This run uses the ASAP7 PDK with modified .lib files. The gates' delay, capacitance and power values were changed, so the results differ from those of the original ASAP7. The other PDK files (.lef, .gds, wire RC) are unchanged.

$ cat src/rtl/multi_channel_timer.sv
// N_CH independent down-counting timers (one-shot or periodic) with start/stop/pause,
// registered expiry pulse, sticky expiry flag and a combinational count readback mux.

module mct_channel #(
  parameter int WIDTH = 16
) (
  input  logic             clk,
  input  logic             reset_n,
  input  logic             start,
  input  logic             stop,
  input  logic             pause,
  input  logic             periodic,
  input  logic [WIDTH-1:0] delay,
  input  logic             clear_expired,
  output logic             tick,
  output logic             expired,
  output logic             busy,
  output logic [WIDTH-1:0] count
);
  typedef enum logic {IDLE = 1'b0, RUN = 1'b1} state_t;

  state_t           state_q, state_d;
  logic [WIDTH-1:0] cnt_q, cnt_d, dly_q, dly_d;
  logic             per_q, per_d, tick_q, tick_d, exp_q, exp_d;

  always_ff @(posedge clk or negedge reset_n) begin
    if (!reset_n) begin
      state_q <= IDLE;
      cnt_q   <= '0;
      dly_q   <= '0;
      per_q   <= 1'b0;
      tick_q  <= 1'b0;
      exp_q   <= 1'b0;
    end else begin
      state_q <= state_d;
      cnt_q   <= cnt_d;
      dly_q   <= dly_d;
      per_q   <= per_d;
      tick_q  <= tick_d;
      exp_q   <= exp_d;
    end
  end

  // stop > start > pause > count; a restart in RUN swallows an expiry due this cycle
  always_comb begin
    state_d = state_q;
    cnt_d   = cnt_q;
    dly_d   = dly_q;
    per_d   = per_q;
    tick_d  = 1'b0;
    if (stop) begin
      state_d = IDLE;
      cnt_d   = '0;
    end else if (start) begin
      state_d = RUN;
      cnt_d   = delay;
      dly_d   = delay;
      per_d   = periodic;
    end else if (state_q == RUN && !pause) begin
      if (cnt_q != '0) begin
        cnt_d = cnt_q - WIDTH'(1);
      end else begin
        tick_d = 1'b1;
        if (per_q) cnt_d = dly_q;
        else       state_d = IDLE;
      end
    end
    exp_d = tick_d | (exp_q & ~clear_expired);
  end

  always_comb begin
    tick    = tick_q;
    expired = exp_q;
    busy    = (state_q == RUN);
    count   = cnt_q;
  end
endmodule

module multi_channel_timer #(
  parameter int N_CH  = 4,
  parameter int WIDTH = 16,
  parameter int SEL_W = (N_CH > 1) ? $clog2(N_CH) : 1
) (
  input  logic                    clk,
  input  logic                    reset_n,
  input  logic [N_CH-1:0]         start,
  input  logic [N_CH-1:0]         stop,
  input  logic [N_CH-1:0]         pause,
  input  logic [N_CH-1:0]         periodic,
  input  logic [N_CH*WIDTH-1:0]   delay,
  input  logic [N_CH-1:0]         clear_expired,
  input  logic [SEL_W-1:0]        rd_sel,
  output logic [N_CH-1:0]         tick,
  output logic [N_CH-1:0]         expired,
  output logic [N_CH-1:0]         busy,
  output logic                    any_expired,
  output logic [WIDTH-1:0]        rd_count
);
  logic [N_CH-1:0][WIDTH-1:0] cnt;

  for (genvar g = 0; g < N_CH; g++) begin : g_ch
    mct_channel #(.WIDTH(WIDTH)) u_ch (
      .clk          (clk),
      .reset_n      (reset_n),
      .start        (start[g]),
      .stop         (stop[g]),
      .pause        (pause[g]),
      .periodic     (periodic[g]),
      .delay        (delay[g*WIDTH +: WIDTH]),
      .clear_expired(clear_expired[g]),
      .tick         (tick[g]),
      .expired      (expired[g]),
      .busy         (busy[g]),
      .count        (cnt[g])
    );
  end

  assign any_expired = |expired;

  // selects that match no channel fall through to zero
  always_comb begin
    rd_count = '0;
    for (int i = 0; i < N_CH; i++)
      if (rd_sel == SEL_W'(i)) rd_count = cnt[i];
  end
endmodule

$ cat config.mk
export PLATFORM = asap7
export DESIGN_NAME = multi_channel_timer
export DESIGN_NICKNAME = d
export VERILOG_FILES = /design/src/rtl/multi_channel_timer.sv
export SDC_FILE = /design/constraint.sdc
export NUM_CORES = 1
export LEC_CHECK = 0
export BC_NLDM_LIB_FILES = /design/modified/asap7sc7p5t_AO_RVT_FF_nldm_211120.lib /design/modified/asap7sc7p5t_INVBUF_RVT_FF_nldm_220122.lib /design/modified/asap7sc7p5t_OA_RVT_FF_nldm_211120.lib /design/modified/asap7sc7p5t_SIMPLE_RVT_FF_nldm_211120.lib /design/modified/asap7sc7p5t_SEQ_RVT_FF_nldm_220123.lib
export BUFFER_PORTS_ARGS = -buffer_cell BUFx2_ASAP7_75t_R
export CAP_MARGIN = 30
export CORE_MARGIN = 1
export CORE_UTILIZATION = 55
export CORNER = BC
export CTS_BUF_LIST = BUFx4_ASAP7_75t_R
export CTS_CLUSTER_DIAMETER = 25
export DETAILED_ROUTE_END_ITERATION = 8
export GPL_ROUTABILITY_DRIVEN = 0
export PLACE_DENSITY = 0.82
export SYNTH_ARGS = -nofsm -noshare
export SYNTH_HDL_FRONTEND = slang
export SYNTH_SLANG_ARGS = --single-unit
$ cat constraint.sdc
# times in ps, capacitances in fF
create_clock -name clk -period 550 [get_ports clk]
set_clock_uncertainty 5 [all_clocks]
set_input_delay 27.5 -clock clk [delete_from_list [all_inputs] [get_ports clk]]
set_output_delay 27.5 -clock clk [all_outputs]
set_load 5 [all_outputs]
$ cat asap7_excerpts/config.mk
# From asap7/config.mk (excerpt)
# A value set with ?= is a default, which the design's own settings replace.
export DONT_USE_CELLS          = *x1p*_ASAP7* *xp*_ASAP7*
export DONT_USE_CELLS          += SDF* ICG*
export IO_PLACER_H             ?= M4
export IO_PLACER_V             ?= M5
export PLACE_DENSITY ?= 0.60
export MIN_ROUTING_LAYER       ?= M2
export MIN_CLK_ROUTING_LAYER   ?= M4
export MAX_ROUTING_LAYER       ?= M7
$ cat asap7_excerpts/tech.lef
# From asap7/lef/asap7_tech_1x_201209.lef (excerpt)
LAYER M2
  TYPE ROUTING ;
  DIRECTION HORIZONTAL ;
  WIDTH 0.018 ;
  PITCH 0.045 0.036 ;
END M2
LAYER M3
  TYPE ROUTING ;
  DIRECTION VERTICAL ;
  PITCH 0.036 ;
  WIDTH 0.018 ;
END M3
LAYER M4
  TYPE ROUTING ;
  DIRECTION HORIZONTAL ;
  PITCH 0.048 ;
  WIDTH 0.024 ;
END M4
LAYER M5
  TYPE ROUTING ;
  DIRECTION VERTICAL ;
  PITCH 0.048 ;
  WIDTH 0.024 ;
END M5
LAYER M6
  TYPE ROUTING ;
  DIRECTION HORIZONTAL ;
  PITCH 0.064 ;
  WIDTH 0.032 ;
END M6
LAYER M7
  TYPE ROUTING ;
  DIRECTION VERTICAL ;
  PITCH 0.064 ;
  WIDTH 0.032 ;
  TYPE ROUTING ;
  DIRECTION VERTICAL ;
END M7
# From asap7/lef/asap7sc7p5t_28_R_1x_220121a.lef (excerpt)
SITE asap7sc7p5t
  CLASS CORE ;
  SIZE 0.054 BY 0.270 ;
END asap7sc7p5t
$ cat asap7_excerpts/setRC.tcl
# From asap7/setRC.tcl (excerpt)
# Resistance in kohm and capacitance in fF, per um of wire. Final timing uses extracted values instead.
set_layer_rc -layer M2 -resistance 4.62311E-02 -capacitance 1.84542E-01
set_layer_rc -layer M3 -resistance 3.63251E-02 -capacitance 1.53955E-01
set_layer_rc -layer M4 -resistance 2.03083E-02 -capacitance 1.89434E-01
set_layer_rc -layer M5 -resistance 1.93005E-02 -capacitance 1.71593E-01
set_layer_rc -layer M6 -resistance 1.18619E-02 -capacitance 1.76146E-01
set_layer_rc -layer M7 -resistance 1.25311E-02 -capacitance 1.47030E-01
set_wire_rc -signal -resistance 3.23151E-02 -capacitance 1.73323E-01
set_wire_rc -clock -resistance 5.13971E-02 -capacitance 1.44549E-01
$ cat asap7_excerpts/modified/cells.lib
/* modified .lib (not the original values) */
/* An excerpt, not the whole library; the values are the modified ones that the flow read. Cells:
   for some kinds of gate, the type with the most total area after synthesis. Some cells of the
   worst setup path after layout are included. Delay tables are given for some arcs of that path,
   cut to the rows and columns near its slews and loads. Of an arc's conditions, only those that set
   its delay on the path are kept. The other tables are samples, cut to their first index points.
   All files have the units and conditions of the first. Everything else is left out. */
/* /design/modified/asap7sc7p5t_AO_RVT_FF_nldm_211120.lib (modified) */
library (asap7sc7p5t_AO_RVT_FF_nldm_211120) {
  delay_model : table_lookup;
  capacitive_load_unit (1,ff);
  leakage_power_unit : "1pW";
  time_unit : "1ps";
  voltage_unit : "1V";
  nom_voltage : 0.77;
  lu_table_template (delay_template_7x7_x1) {
    variable_1 : input_net_transition;
    variable_2 : total_output_net_capacitance;
  }
  power_lut_template (power_template_7x7_x1) {
    variable_1 : input_transition_time;
    variable_2 : total_output_net_capacitance;
  }
  cell (AO21x1_ASAP7_75t_R) {
    area : 0.08748;
    leakage_power () {
      value : 172.232;
    }
    pin (Y) {
      direction : output;
      function : "(A1 * A2) + (B)";
      internal_power () {
        related_pin : "B";
        when : "(!A1 * !A2)";
        rise_power (power_template_7x7_x1) {
          index_1 ("5, 10, 20");
          index_2 ("0.72, 1.44, 2.88");
          values ( \
            "0.117089, 0.122598, 0.127375", \
            "0.111467, 0.116, 0.120944", \
            "0.108175, 0.112284, 0.117506" \
          );
        }
      }
    }
    pin (A1) {
      direction : input;
      capacitance : 0.477406;
    }
    pin (A2) {
      direction : input;
      capacitance : 0.488313;
    }
    pin (B) {
      direction : input;
      capacitance : 0.488537;
    }
  }
  cell (AO32x1_ASAP7_75t_R) {
    area : 0.11664;
    pin (Y) {
      direction : output;
      function : "(A1 * A2 * A3) + (B1 * B2)";
      timing () {
        related_pin : "B1";
        timing_sense : positive_unate;
        timing_type : combinational;
        when : "(A1 * A2 * !A3 * B2)";
        cell_rise (delay_template_7x7_x1) {
          index_1 ("80, 160");
          index_2 ("0.72, 1.44");
          values ( \
            "31.1541, 34.1555", \
            "38.1818, 41.4923" \
          );
        }
      }
    }
    pin (A1) {
      direction : input;
      capacitance : 0.428068;
    }
    pin (A2) {
      direction : input;
      capacitance : 0.361697;
    }
    pin (A3) {
      direction : input;
      capacitance : 0.398435;
    }
    pin (B1) {
      direction : input;
      capacitance : 0.37415;
    }
    pin (B2) {
      direction : input;
      capacitance : 0.341179;
    }
  }
}
/* /design/modified/asap7sc7p5t_INVBUF_RVT_FF_nldm_220122.lib (modified) */
library (asap7sc7p5t_INVBUF_RVT_FF_nldm_211120) {
  lu_table_template (delay_template_7x7_x1) {
    variable_1 : input_net_transition;
    variable_2 : total_output_net_capacitance;
  }
  cell (BUFx2_ASAP7_75t_R) {
    area : 0.0729;
    leakage_power () {
      value : 176.567;
    }
    pin (Y) {
      direction : output;
      function : "A";
      timing () {
        related_pin : "A";
        timing_sense : positive_unate;
        timing_type : combinational;
        cell_rise (delay_template_7x7_x1) {
          index_1 ("5, 10, 20");
          index_2 ("1.44, 2.88");
          values ( \
            "12.9613, 15.2973", \
            "14.5188, 16.8487", \
            "17.2788, 19.5942" \
          );
        }
      }
    }
    pin (A) {
      direction : input;
      capacitance : 0.600124;
    }
  }
  cell (INVx1_ASAP7_75t_R) {
    area : 0.04374;
    leakage_power () {
      value : 84.1498;
    }
    pin (Y) {
      direction : output;
      function : "!A";
      timing () {
        related_pin : "A";
        timing_sense : negative_unate;
        timing_type : combinational;
        cell_rise (delay_template_7x7_x1) {
          index_1 ("5, 10");
          index_2 ("0.72, 1.44");
          values ( \
            "4.73622, 6.5371", \
            "6.08402, 8.07062" \
          );
        }
      }
    }
    pin (A) {
      direction : input;
      capacitance : 0.581159;
    }
  }
}
/* /design/modified/asap7sc7p5t_OA_RVT_FF_nldm_211120.lib (modified) */
library (asap7sc7p5t_OA_RVT_FF_nldm_211120) {
  lu_table_template (delay_template_7x7_x1) {
    variable_1 : input_net_transition;
    variable_2 : total_output_net_capacitance;
  }
  cell (OA21x2_ASAP7_75t_R) {
    area : 0.10206;
    pin (Y) {
      direction : output;
      function : "(A1 * B) + (A2 * B)";
      timing () {
        related_pin : "A2";
        timing_sense : positive_unate;
        timing_type : combinational;
        cell_rise (delay_template_7x7_x1) {
          index_1 ("20, 40");
          index_2 ("5.76, 11.52, 23.04");
          values ( \
            "36.4448, 47.4896, 68.8246", \
            "41.8162, 53.0418, 74.3644" \
          );
        }
      }
    }
    pin (A1) {
      direction : input;
      capacitance : 0.463768;
    }
    pin (A2) {
      direction : input;
      capacitance : 0.486368;
    }
    pin (B) {
      direction : input;
      capacitance : 0.477241;
    }
  }
  cell (OAI21x1_ASAP7_75t_R) {
    area : 0.11664;
    leakage_power () {
      value : 189.559;
    }
    pin (Y) {
      direction : output;
      function : "(!A1 * !A2) + (!B)";
    }
    pin (A1) {
      direction : input;
      capacitance : 0.929407;
    }
    pin (A2) {
      direction : input;
      capacitance : 0.80919;
    }
    pin (B) {
      direction : input;
      capacitance : 1.03417;
    }
  }
}
/* /design/modified/asap7sc7p5t_SIMPLE_RVT_FF_nldm_211120.lib (modified) */
library (asap7sc7p5t_SIMPLE_RVT_FF_nldm_250407) {
  lu_table_template (delay_template_7x7) {
    variable_1 : input_net_transition;
    variable_2 : total_output_net_capacitance;
  }
  power_lut_template (power_template_7x7) {
    variable_1 : input_transition_time;
    variable_2 : total_output_net_capacitance;
  }
  cell (AND3x1_ASAP7_75t_R) {
    area : 0.08748;
    cell_leakage_power : 100.592;
    leakage_power () {
      value : 100.592;
    }
    pin (Y) {
      direction : output;
      function : "(A * B * C)";
    }
    pin (A) {
      direction : input;
      capacitance : 0.712121;
    }
    pin (B) {
      direction : input;
      capacitance : 0.667567;
    }
    pin (C) {
      direction : input;
      capacitance : 0.703505;
    }
  }
  cell (AND5x2_ASAP7_75t_R) {
    area : 0.2916;
    pin (Y) {
      direction : output;
      function : "(A * B * C * D * E)";
      timing () {
        related_pin : "D";
        timing_sense : positive_unate;
        timing_type : combinational;
        cell_rise (delay_template_7x7) {
          index_1 ("20, 40, 80, 160");
          index_2 ("5.76, 11.52");
          values ( \
            "59.0003, 72.9743", \
            "62.7167, 76.7798", \
            "67.5084, 81.8073", \
            "73.7283, 88.2472" \
          );
        }
      }
    }
    pin (A) {
      direction : input;
      capacitance : 1.18443;
    }
    pin (B) {
      direction : input;
      capacitance : 1.13207;
    }
    pin (C) {
      direction : input;
      capacitance : 1.16673;
    }
    pin (D) {
      direction : input;
      capacitance : 1.13043;
    }
    pin (E) {
      direction : input;
      capacitance : 1.11765;
    }
  }
  cell (NAND2x1_ASAP7_75t_R) {
    area : 0.08748;
    cell_leakage_power : 151.887;
    leakage_power () {
      value : 151.887;
    }
    pin (Y) {
      direction : output;
      function : "(!A) + (!B)";
      timing () {
        related_pin : "A";
        timing_sense : negative_unate;
        timing_type : combinational;
        cell_rise (delay_template_7x7) {
          index_1 ("5, 10");
          index_2 ("0.72, 1.44, 2.88");
          values ( \
            "9.69368, 12.1965, 17.0616", \
            "11.7425, 14.2603, 19.1585" \
          );
        }
      }
      internal_power () {
        related_pin : "B";
        rise_power (power_template_7x7) {
          index_1 ("5, 10, 20");
          index_2 ("0.72, 1.44");
          values ( \
            "0.163165, 0.178392", \
            "0.148816, 0.162027", \
            "0.143743, 0.151647" \
          );
        }
      }
    }
    pin (A) {
      direction : input;
      capacitance : 0.895553;
    }
    pin (B) {
      direction : input;
      capacitance : 0.896856;
    }
  }
  cell (NOR2x1_ASAP7_75t_R) {
    area : 0.08748;
    cell_leakage_power : 62.8459;
    leakage_power () {
      value : 62.8459;
    }
    pin (Y) {
      direction : output;
      function : "(!A * !B)";
      timing () {
        related_pin : "A";
        timing_sense : negative_unate;
        timing_type : combinational;
        cell_rise (delay_template_7x7) {
          index_1 ("5, 10");
          index_2 ("0.72, 1.44");
          values ( \
            "9.88478, 12.6369", \
            "11.6603, 14.5002" \
          );
        }
      }
    }
    pin (A) {
      direction : input;
      capacitance : 0.980496;
    }
    pin (B) {
      direction : input;
      capacitance : 0.993771;
    }
  }
  cell (OR3x1_ASAP7_75t_R) {
    area : 0.08748;
    cell_leakage_power : 153.622;
    leakage_power () {
      value : 153.622;
    }
    pin (Y) {
      direction : output;
      function : "(A) + (B) + (C)";
      timing () {
        related_pin : "A";
        timing_sense : positive_unate;
        timing_type : combinational;
        cell_rise (delay_template_7x7) {
          index_1 ("5, 10, 20");
          index_2 ("0.72, 1.44, 2.88");
          values ( \
            "8.58756, 10.3768, 13.7306", \
            "9.79729, 11.5888, 14.949", \
            "11.4497, 13.267, 16.6732" \
          );
        }
      }
    }
    pin (A) {
      direction : input;
      capacitance : 0.503345;
    }
    pin (B) {
      direction : input;
      capacitance : 0.472154;
    }
    pin (C) {
      direction : input;
      capacitance : 0.497626;
    }
  }
  cell (TIEHIx1_ASAP7_75t_R) {
    area : 0.04374;
    cell_leakage_power : 1.33186;
    leakage_power () {
      value : 1.33186;
    }
    pin (H) {
      direction : output;
      function : "1";
    }
  }
  cell (XNOR2x2_ASAP7_75t_R) {
    area : 0.16038;
    cell_leakage_power : 384.369;
    leakage_power () {
      value : 384.369;
    }
    pin (Y) {
      direction : output;
      function : "(A * B) + (!A * !B)";
      timing () {
        related_pin : "A";
        timing_sense : non_unate;
        timing_type : combinational;
        cell_rise (delay_template_7x7) {
          index_1 ("5, 10, 20");
          index_2 ("1.44, 2.88, 5.76");
          values ( \
            "20.7353, 23.0027, 27.0735", \
            "21.8907, 24.1635, 28.2302", \
            "23.9129, 26.1828, 30.26" \
          );
        }
      }
    }
    pin (A) {
      direction : input;
      capacitance : 1.13635;
    }
    pin (B) {
      direction : input;
      capacitance : 1.06506;
    }
  }
}
/* /design/modified/asap7sc7p5t_SEQ_RVT_FF_nldm_220123.lib (modified) */
library (asap7sc7p5t_SEQ_RVT_FF_nldm_220123) {
  lu_table_template (delay_template_7x7) {
    variable_1 : input_net_transition;
    variable_2 : total_output_net_capacitance;
  }
  power_lut_template (passive_power_template_7x1) {
    variable_1 : input_transition_time;
  }
  cell (DFFASRHQNx1_ASAP7_75t_R) {
    area : 0.37908;
    leakage_power () {
      value : 345.115;
    }
    pin (QN) {
      direction : output;
      function : "IQN";
      timing () {
        related_pin : "CLK";
        timing_sense : non_unate;
        timing_type : rising_edge;
        cell_rise (delay_template_7x7) {
          index_1 ("20, 40, 80");
          index_2 ("5.76, 11.52, 23.04");
          values ( \
            "92.739, 118.139, 165.445", \
            "98.7875, 124.178, 171.513", \
            "106.704, 132.108, 179.342" \
          );
        }
      }
    }
    pin (CLK) {
      direction : input;
      capacitance : 0.427679;
      internal_power () {
        when : "(!D * !RESETN * !SETN * !QN)";
        rise_power (passive_power_template_7x1) {
          index_1 ("5, 10");
          values ( \
            "0.197355, 0.194499" \
          );
        }
      }
    }
    pin (D) {
      direction : input;
      capacitance : 0.529915;
    }
    pin (RESETN) {
      direction : input;
      capacitance : 0.682473;
    }
    pin (SETN) {
      direction : input;
      capacitance : 0.989791;
    }
    ff (IQN,IQNN) {
      clear : "!SETN";
      clocked_on : "CLK";
      next_state : "!D";
      preset : "!RESETN";
    }
  }
}
The following results are with the modified .lib, not the original.
* Word level (Yosys, flattened, before mapping)
Cells that the tools add are included.
Word-level totals: register bits after elaboration 144, input port bits 88, output and inout port bits 29
Operators by class: add/sub/neg operators 4, eq/ne operators 11, mux-type cells 60, bitwise gates (word level) 16, reductions and logical operators 34
Operators by type and width (number):
- $mux 16 | 24
- $reduce_bool 16->1 | 4
- $sub 16x1->16 const B | 4
- $mux 1 | 36
- $ne 3x3->1 const B | 8
- $reduce_and 2->1 | 8
- $reduce_bool 4->1 | 4
- $reduce_and 3->1 | 4
- $reduce_bool 3->1 | 4
- $not 1->1 | 8
- $and 1x1->1 | 4
- $eq 2x2->1 const B | 2
- $logic_and 1x1->1 | 4
- $logic_not 1->1 | 4
- $or 1x1->1 | 4
- $reduce_or 4->1 | 1
- $eq 2x1->1 const B | 1
- $logic_not 2->1 | 1

* Depth between registers and ports, before layout
depth after elaboration 6, gate-level depth with buffers 7

* Modules after synthesis
Synthesis repeated with hierarchy kept, for this count alone.
Unflattened totals: cell total of the unflattened synthesis 1044, area total of the unflattened synthesis 140.828 µm²
By module, submodules not included:
- mct_channel at g_ch[0].u_ch ... | times used 3, cells each 230, area each 32.353 µm², seq. area each 13.647 µm²
- mct_channel at g_ch[3].u_ch | times used 1, cells each 231, area each 31.945 µm², seq. area each 13.647 µm²
- multi_channel_timer | times used 1, cells each 123, area each 11.824 µm², seq. area each 0.000 µm²

* Worst setup path before layout
OpenSTA, ideal clock, no wires.
kind reg-to-reg, start point register g_ch[2].u_ch.cnt_q[2], end point register g_ch[2].u_ch.exp_q, setup time 22.5 ps, arrival time 285.2 ps, path slack 237.3 ps, stages on the path, launching flop included 6, path buffers 0, period minus slack after synthesis 312.7 ps, path through DFFASRHQNx1 > AND5x2 > AND5x2 > AND2x4 > AND3x4 > AO21x2
On the way: longest elaborated chain between the ends 6
RTL lines:
- start: declaration | line 23 | logic [WIDTH-1:0] cnt_q, cnt_d, dly_q, dly_d;
- start signal: assignment | line 36 | cnt_q <= cnt_d;
- $reduce_bool 16->1 | line 60 | if (cnt_q != '0) begin
- $mux 1 | line 60
- $mux 1 | line 59 | end else if (state_q == RUN && !pause) begin
- $mux 1 | line 54 | end else if (start) begin
- $mux 1 | line 51 | if (stop) begin
- named net g_ch[2].u_ch.tick_d | line 24 | logic per_q, per_d, tick_q, tick_d, exp_q, exp_d;
- $or 1x1->1 | line 68 | exp_d = tick_d | (exp_q & ~clear_expired);
- named net g_ch[2].u_ch.exp_d | line 24
- end signal: assignment | line 40 | exp_q <= exp_d;
- end: declaration | line 24
The timed path passes the listed nets, and every way through them passes these cells. A chain may end at the register's enable or synchronous reset.

* Worst setup path after layout
start point register g_ch[3].u_ch.cnt_q[11], end point register g_ch[3].u_ch.cnt_q[14]
On the way: longest elaborated chain between the ends 5, elaborated cells on any way between the ends 8
RTL lines (line):
- start: declaration | 23
- start signal: assignment | 36
- $sub 16x1->16 / $reduce_bool 16->1 (equally long branches) | 61, 60
- $mux 16 | 60
- $mux 16 | 59
- $mux 16 | 54
- $mux 16 | 51
Parallel ways exist; a longest one is shown, timed or not. The select of a mux whose other input is x is not followed.

* The excerpt's cells in the synthesized netlist
Instances and area:
- DFFASRHQNx1 | number 144, area of all instances 54.588 µm²
- AO21x1 | number 107, area of all instances 9.360 µm²
- NAND2x1 | number 95, area of all instances 8.311 µm²
- OAI21x1 | number 55, area of all instances 6.415 µm²
- OA21x2 | number 51, area of all instances 5.205 µm²
- NOR2x1 | number 54, area of all instances 4.724 µm²
- BUFx2 | number 62, area of all instances 4.520 µm²
- INVx1 | number 93, area of all instances 4.068 µm²
- AND3x1 | number 38, area of all instances 3.324 µm²
- XNOR2x2 | number 20, area of all instances 3.208 µm²
- AO32x1 | number 26, area of all instances 3.033 µm²
- AND5x2 | number 5, area of all instances 1.458 µm²
- OR3x1 | number 16, area of all instances 1.400 µm²
- TIEHIx1 | number 1, area of all instances 0.044 µm²
- other types (26) | number 192, area of all instances 23.678 µm²
- total | number 959, area of all instances 133.334 µm²

* Worst setup path after layout, arc by arc
Extracted parasitics: loads include the wires, and delays are computed at the effective capacitance, not at the whole load.
Launch: kind reg-to-reg, launch clock arrival 58.2 ps
Arc by arc:
- DFFASRHQNx1 | pins CLK to QN, transitions rise to rise, wire delay to the input 0.0 ps, input slew 21.2 ps, output load 5.89 fF, cell delay 93.4 ps, output arrival 151.5 ps
- AND4x1 | pins A to Y, transitions rise to rise, wire delay to the input 0.5 ps, input slew 70.0 ps, output load 4.42 fF, cell delay 66.1 ps, output arrival 218.2 ps
- AND5x2 | pins D to Y, transitions rise to rise, wire delay to the input 0.4 ps, input slew 52.0 ps, output load 2.92 fF, cell delay 57.1 ps, output arrival 275.8 ps
- OA21x2 | pins A2 to Y, transitions rise to rise, wire delay to the input 0.2 ps, input slew 26.0 ps, output load 19.71 fF, cell delay 62.7 ps, output arrival 338.6 ps
- AO32x1 | pins B1 to Y, transitions rise to rise, wire delay to the input 3.7 ps, input slew 93.4 ps, output load 0.78 fF, cell delay 32.6 ps, output arrival 374.8 ps
- BUFx2 | pins A to Y, transitions rise to rise, wire delay to the input 0.1 ps, input slew 12.7 ps, output load 0.79 fF, cell delay 14.2 ps, output arrival 389.1 ps
- AO21x1 | pins B to Y, transitions rise to rise, wire delay to the input 0.1 ps, input slew 5.8 ps, output load 0.79 fF, cell delay 11.0 ps, output arrival 400.2 ps
- BUFx2 | pins A to Y, transitions rise to rise, wire delay to the input 0.1 ps, input slew 8.8 ps, output load 0.64 fF, cell delay 12.8 ps, output arrival 413.1 ps
At the end point: arrival time 413.1 ps, data required time 584.1 ps, path slack 170.9 ps

The following results are with the modified .lib, not the original.
==> flow_summary.toml <==
[layout]
multi_input_area_um2 = 69.3
syn_to_final_growth_pct = 27.3
drive_gt1_share_pct = 39.2
nNetsFinal = 1509
stdcell_count = 1548
fillers = 1211
register_area_um2 = 54.6
final_cell_mix = "BUFx2, DFFASRHQNx1, TIEHIx1, AO21x1, NAND2x1"
antenna_cells = 0
final_common_cell = "BUFx2"

[sta]
hold_viol_final = 0
max_slew_margin_pct = 39.5
timing.final.crit_share_pct = 68.9
rsz0062_at_grt = "no"
tightest_slew_ps = 194
finalSetupTns_ps = 0
fmax_ghz = 2.64
slew_violations = 0
finalSetupViolCount = 0
period_minus_slack_ps = 379

[grt]
grt_most_used_layer = "M2"
grt_pass1_vias = 9910
grt_start_max_net_pins = 65
grt_pass1_wl_um = 4930
grt_usage_pct = 12.3
grt.m3_usage_pct = 24.6
grtUsagem4_pct = 2.90
grt_overflow = 0
grtUsagem2_pct = 30.5

[die]
io_pins = 117
core_area_um2 = 239
rows = 57
die_x_um = 17.6
die_area_um2 = 309
die-height_um = 17.6
floorplan.initialDensity_pct = 55.9

[synthesis]
ys_ff_latch = 144
async_flop_share_pct = 100
ys.flop_type = "DFFASRHQNx1"
yosysUniqueCellTypes = 40
ys_warn_count = 1
syn_avg_cell_area_um2 = 0.139
yosysSeqAreaShare_pct = 40.9
netlist_area_um2 = 133
syn_inst = 959

[worst_setup_path]
startpoint_type = "flop"
path_class = "reg -> reg"
cp.required_ps = 584
crit_path_end_kind = "flop"
critPathArrivalTime_ps = 413
cp_max_fo = 20
rrSetupSlack_ps = 171

[pwr]
p_int_w = 0.000418
vdd_ir_drop_max_mv = 1.73
p_comb_share_pct = 35.9
sw_frac_of_total_pct = 47.1
p_leak_nw = 167
clockPowerShare_pct = 30.4
power.share.sequential_pct = 33.8
p_switching_w = 0.000371
p_per_area_nw_per_um2 = 4650

[routing]
drtAntennaViolNets = 0
drt-total-wl_um = 3100
drt_iter0_markers = 376
drc = 0
drtPass1Iterations = 4
viasPerCell = 7.20
vias = 11100
wl_per_cell_um = 2.00

[placed_design]
dp.cells = 1264
hpwl_um = 2150
io_buffers = 116

[clock_tree]
htree_levels = 4
clk_pin_slew_worst_paths_ps = 21
cts_root_buf = "BUFx4"
postCtsSetupRepairBufs = 0
cts_buffers = 17
cts_max_path_buffers = 2
cts_tree = "done"
clock-sinks = 144
insertion_delay_ps = 59

[status]
status = "finished clean"

[job]
drv_cap = 0

[min_path]
hold_path.class = "in -> reg"
## cell families after synthesis
group,Yosys count,synth area share [%]
other,1,0.0328
buffers and inverters,163,7.05
AND/OR/NAND/NOR,294,21.3
flip-flops,144,40.9
XOR/XNOR,27,3.25
AO/OA/AOI/OAI,330,27.4
## cell usage after synthesis (15+ instances only)
cell type | number | area, µm²
AND2x2 | 15 | 1.31
OR3x1 | 16 | 1.40
NAND2x1 | 95 | 8.31
OA211x2 | 23 | 2.68
XNOR2x2 | 20 | 3.21
OAI21x1 | 55 | 6.42
INVx1 | 93 | 4.07
AO32x1 | 26 | 3.03
BUFx2 | 62 | 4.52
AND3x1 | 38 | 3.32
AOI22x1 | 27 | 3.94
DFFASRHQNx1 | 144 | 54.6
OA21x2 | 51 | 5.21
AND4x1 | 32 | 3.27
AO21x1 | 107 | 9.36
NOR2x1 | 54 | 4.72
## layout make-up
| cell class | count | area share, % |
|---|---|---|
| Tap cell | 114 | 1.96 |
| Sequential cell | 144 | 32.2 |
| Tie cell | 144 | 3.71 |
| Inverter | 93 | 2.40 |
| Multi-Input combinational cell | 651 | 40.8 |
| Clock buffer | 17 | 1.02 |
| Timing Repair Buffer | 370 | 16.1 |
| Clock inverter | 15 | 1.86 |
## metal layers
metal / up-vias / wire [µm]
M7: - / 0
M6: 0 / 0
M5: 0 / 69
M4: 90 / 422
M3: 922 / 1530
M2: 5994 / 1080
M1: 4142 / -
## metrics by stage
stage               hold WS, ps  util [%]  setup slack, ps  cell area, µm²  total power [W]
floorplan                 -3.53         -              237             140         0.000461
finish                     1.25      71.2              171             170         0.000789
global placement           31.1      61.3              205             146         0.000508
global route              0.396      71.2              165             170         0.000819
detailed placement         28.8      61.4              200             146         0.000512
CTS                       0.172      70.8              177             169         0.000784
## worst max-delay path, cell delays in order (launching register included)
cell	delay, ps
DFFASRHQNx1	93
AND4x1	66
AND5x2	57
OA21x2	63
AO32x1	33
BUFx2	14
AO21x1	11
BUFx2	13
## registers in the layout (all words and copies together) (netlist names)
register and flops:
g_ch.u_ch.busy 4, g_ch.u_ch.count 64, g_ch.u_ch.dly_q 64, g_ch.u_ch.expired 4, g_ch.u_ch.per_q 4, g_ch.u_ch.tick 4
## power by group through the flow
stage | sequential (W) | clock (W) | combinational, W
6_report | 0.000267 | 0.000240 | 0.000283
5_1_grt | 0.000270 | 0.000252 | 0.000296
4_1_cts | 0.000266 | 0.000241 | 0.000278
3_5_place_dp | 0.000270 | 0 | 0.000242
3_3_place_gp | 0.000270 | 0 | 0.000239
2_1_floorplan | 0.000254 | 0 | 0.000207
## timing repair
action                                 CTS  global route
hold buffers                           240            12
gates resized for setup                  0             0
endpoints found under the hold margin  184            13
## worst paths after layout
check / start / end / depth (start not counted)
hold / removal: delay[21] / g_ch[1].u_ch.count[5] / 4
setup / recovery: g_ch[3].u_ch.count[11] / g_ch[3].u_ch.count[14] / 7
hold reg to reg: g_ch[3].u_ch.dly_q[6] / g_ch[3].u_ch.dly_q[6] / 1
max in group asynchronous: reset_n / g_ch[0].u_ch.dly_q[11] / 7
min in group asynchronous: reset_n / g_ch[0].u_ch.count[6] / 6
setup reg to reg: g_ch[3].u_ch.count[11] / g_ch[3].u_ch.count[14] / 7
Note: power is estimated with default switching activity, not from simulation.
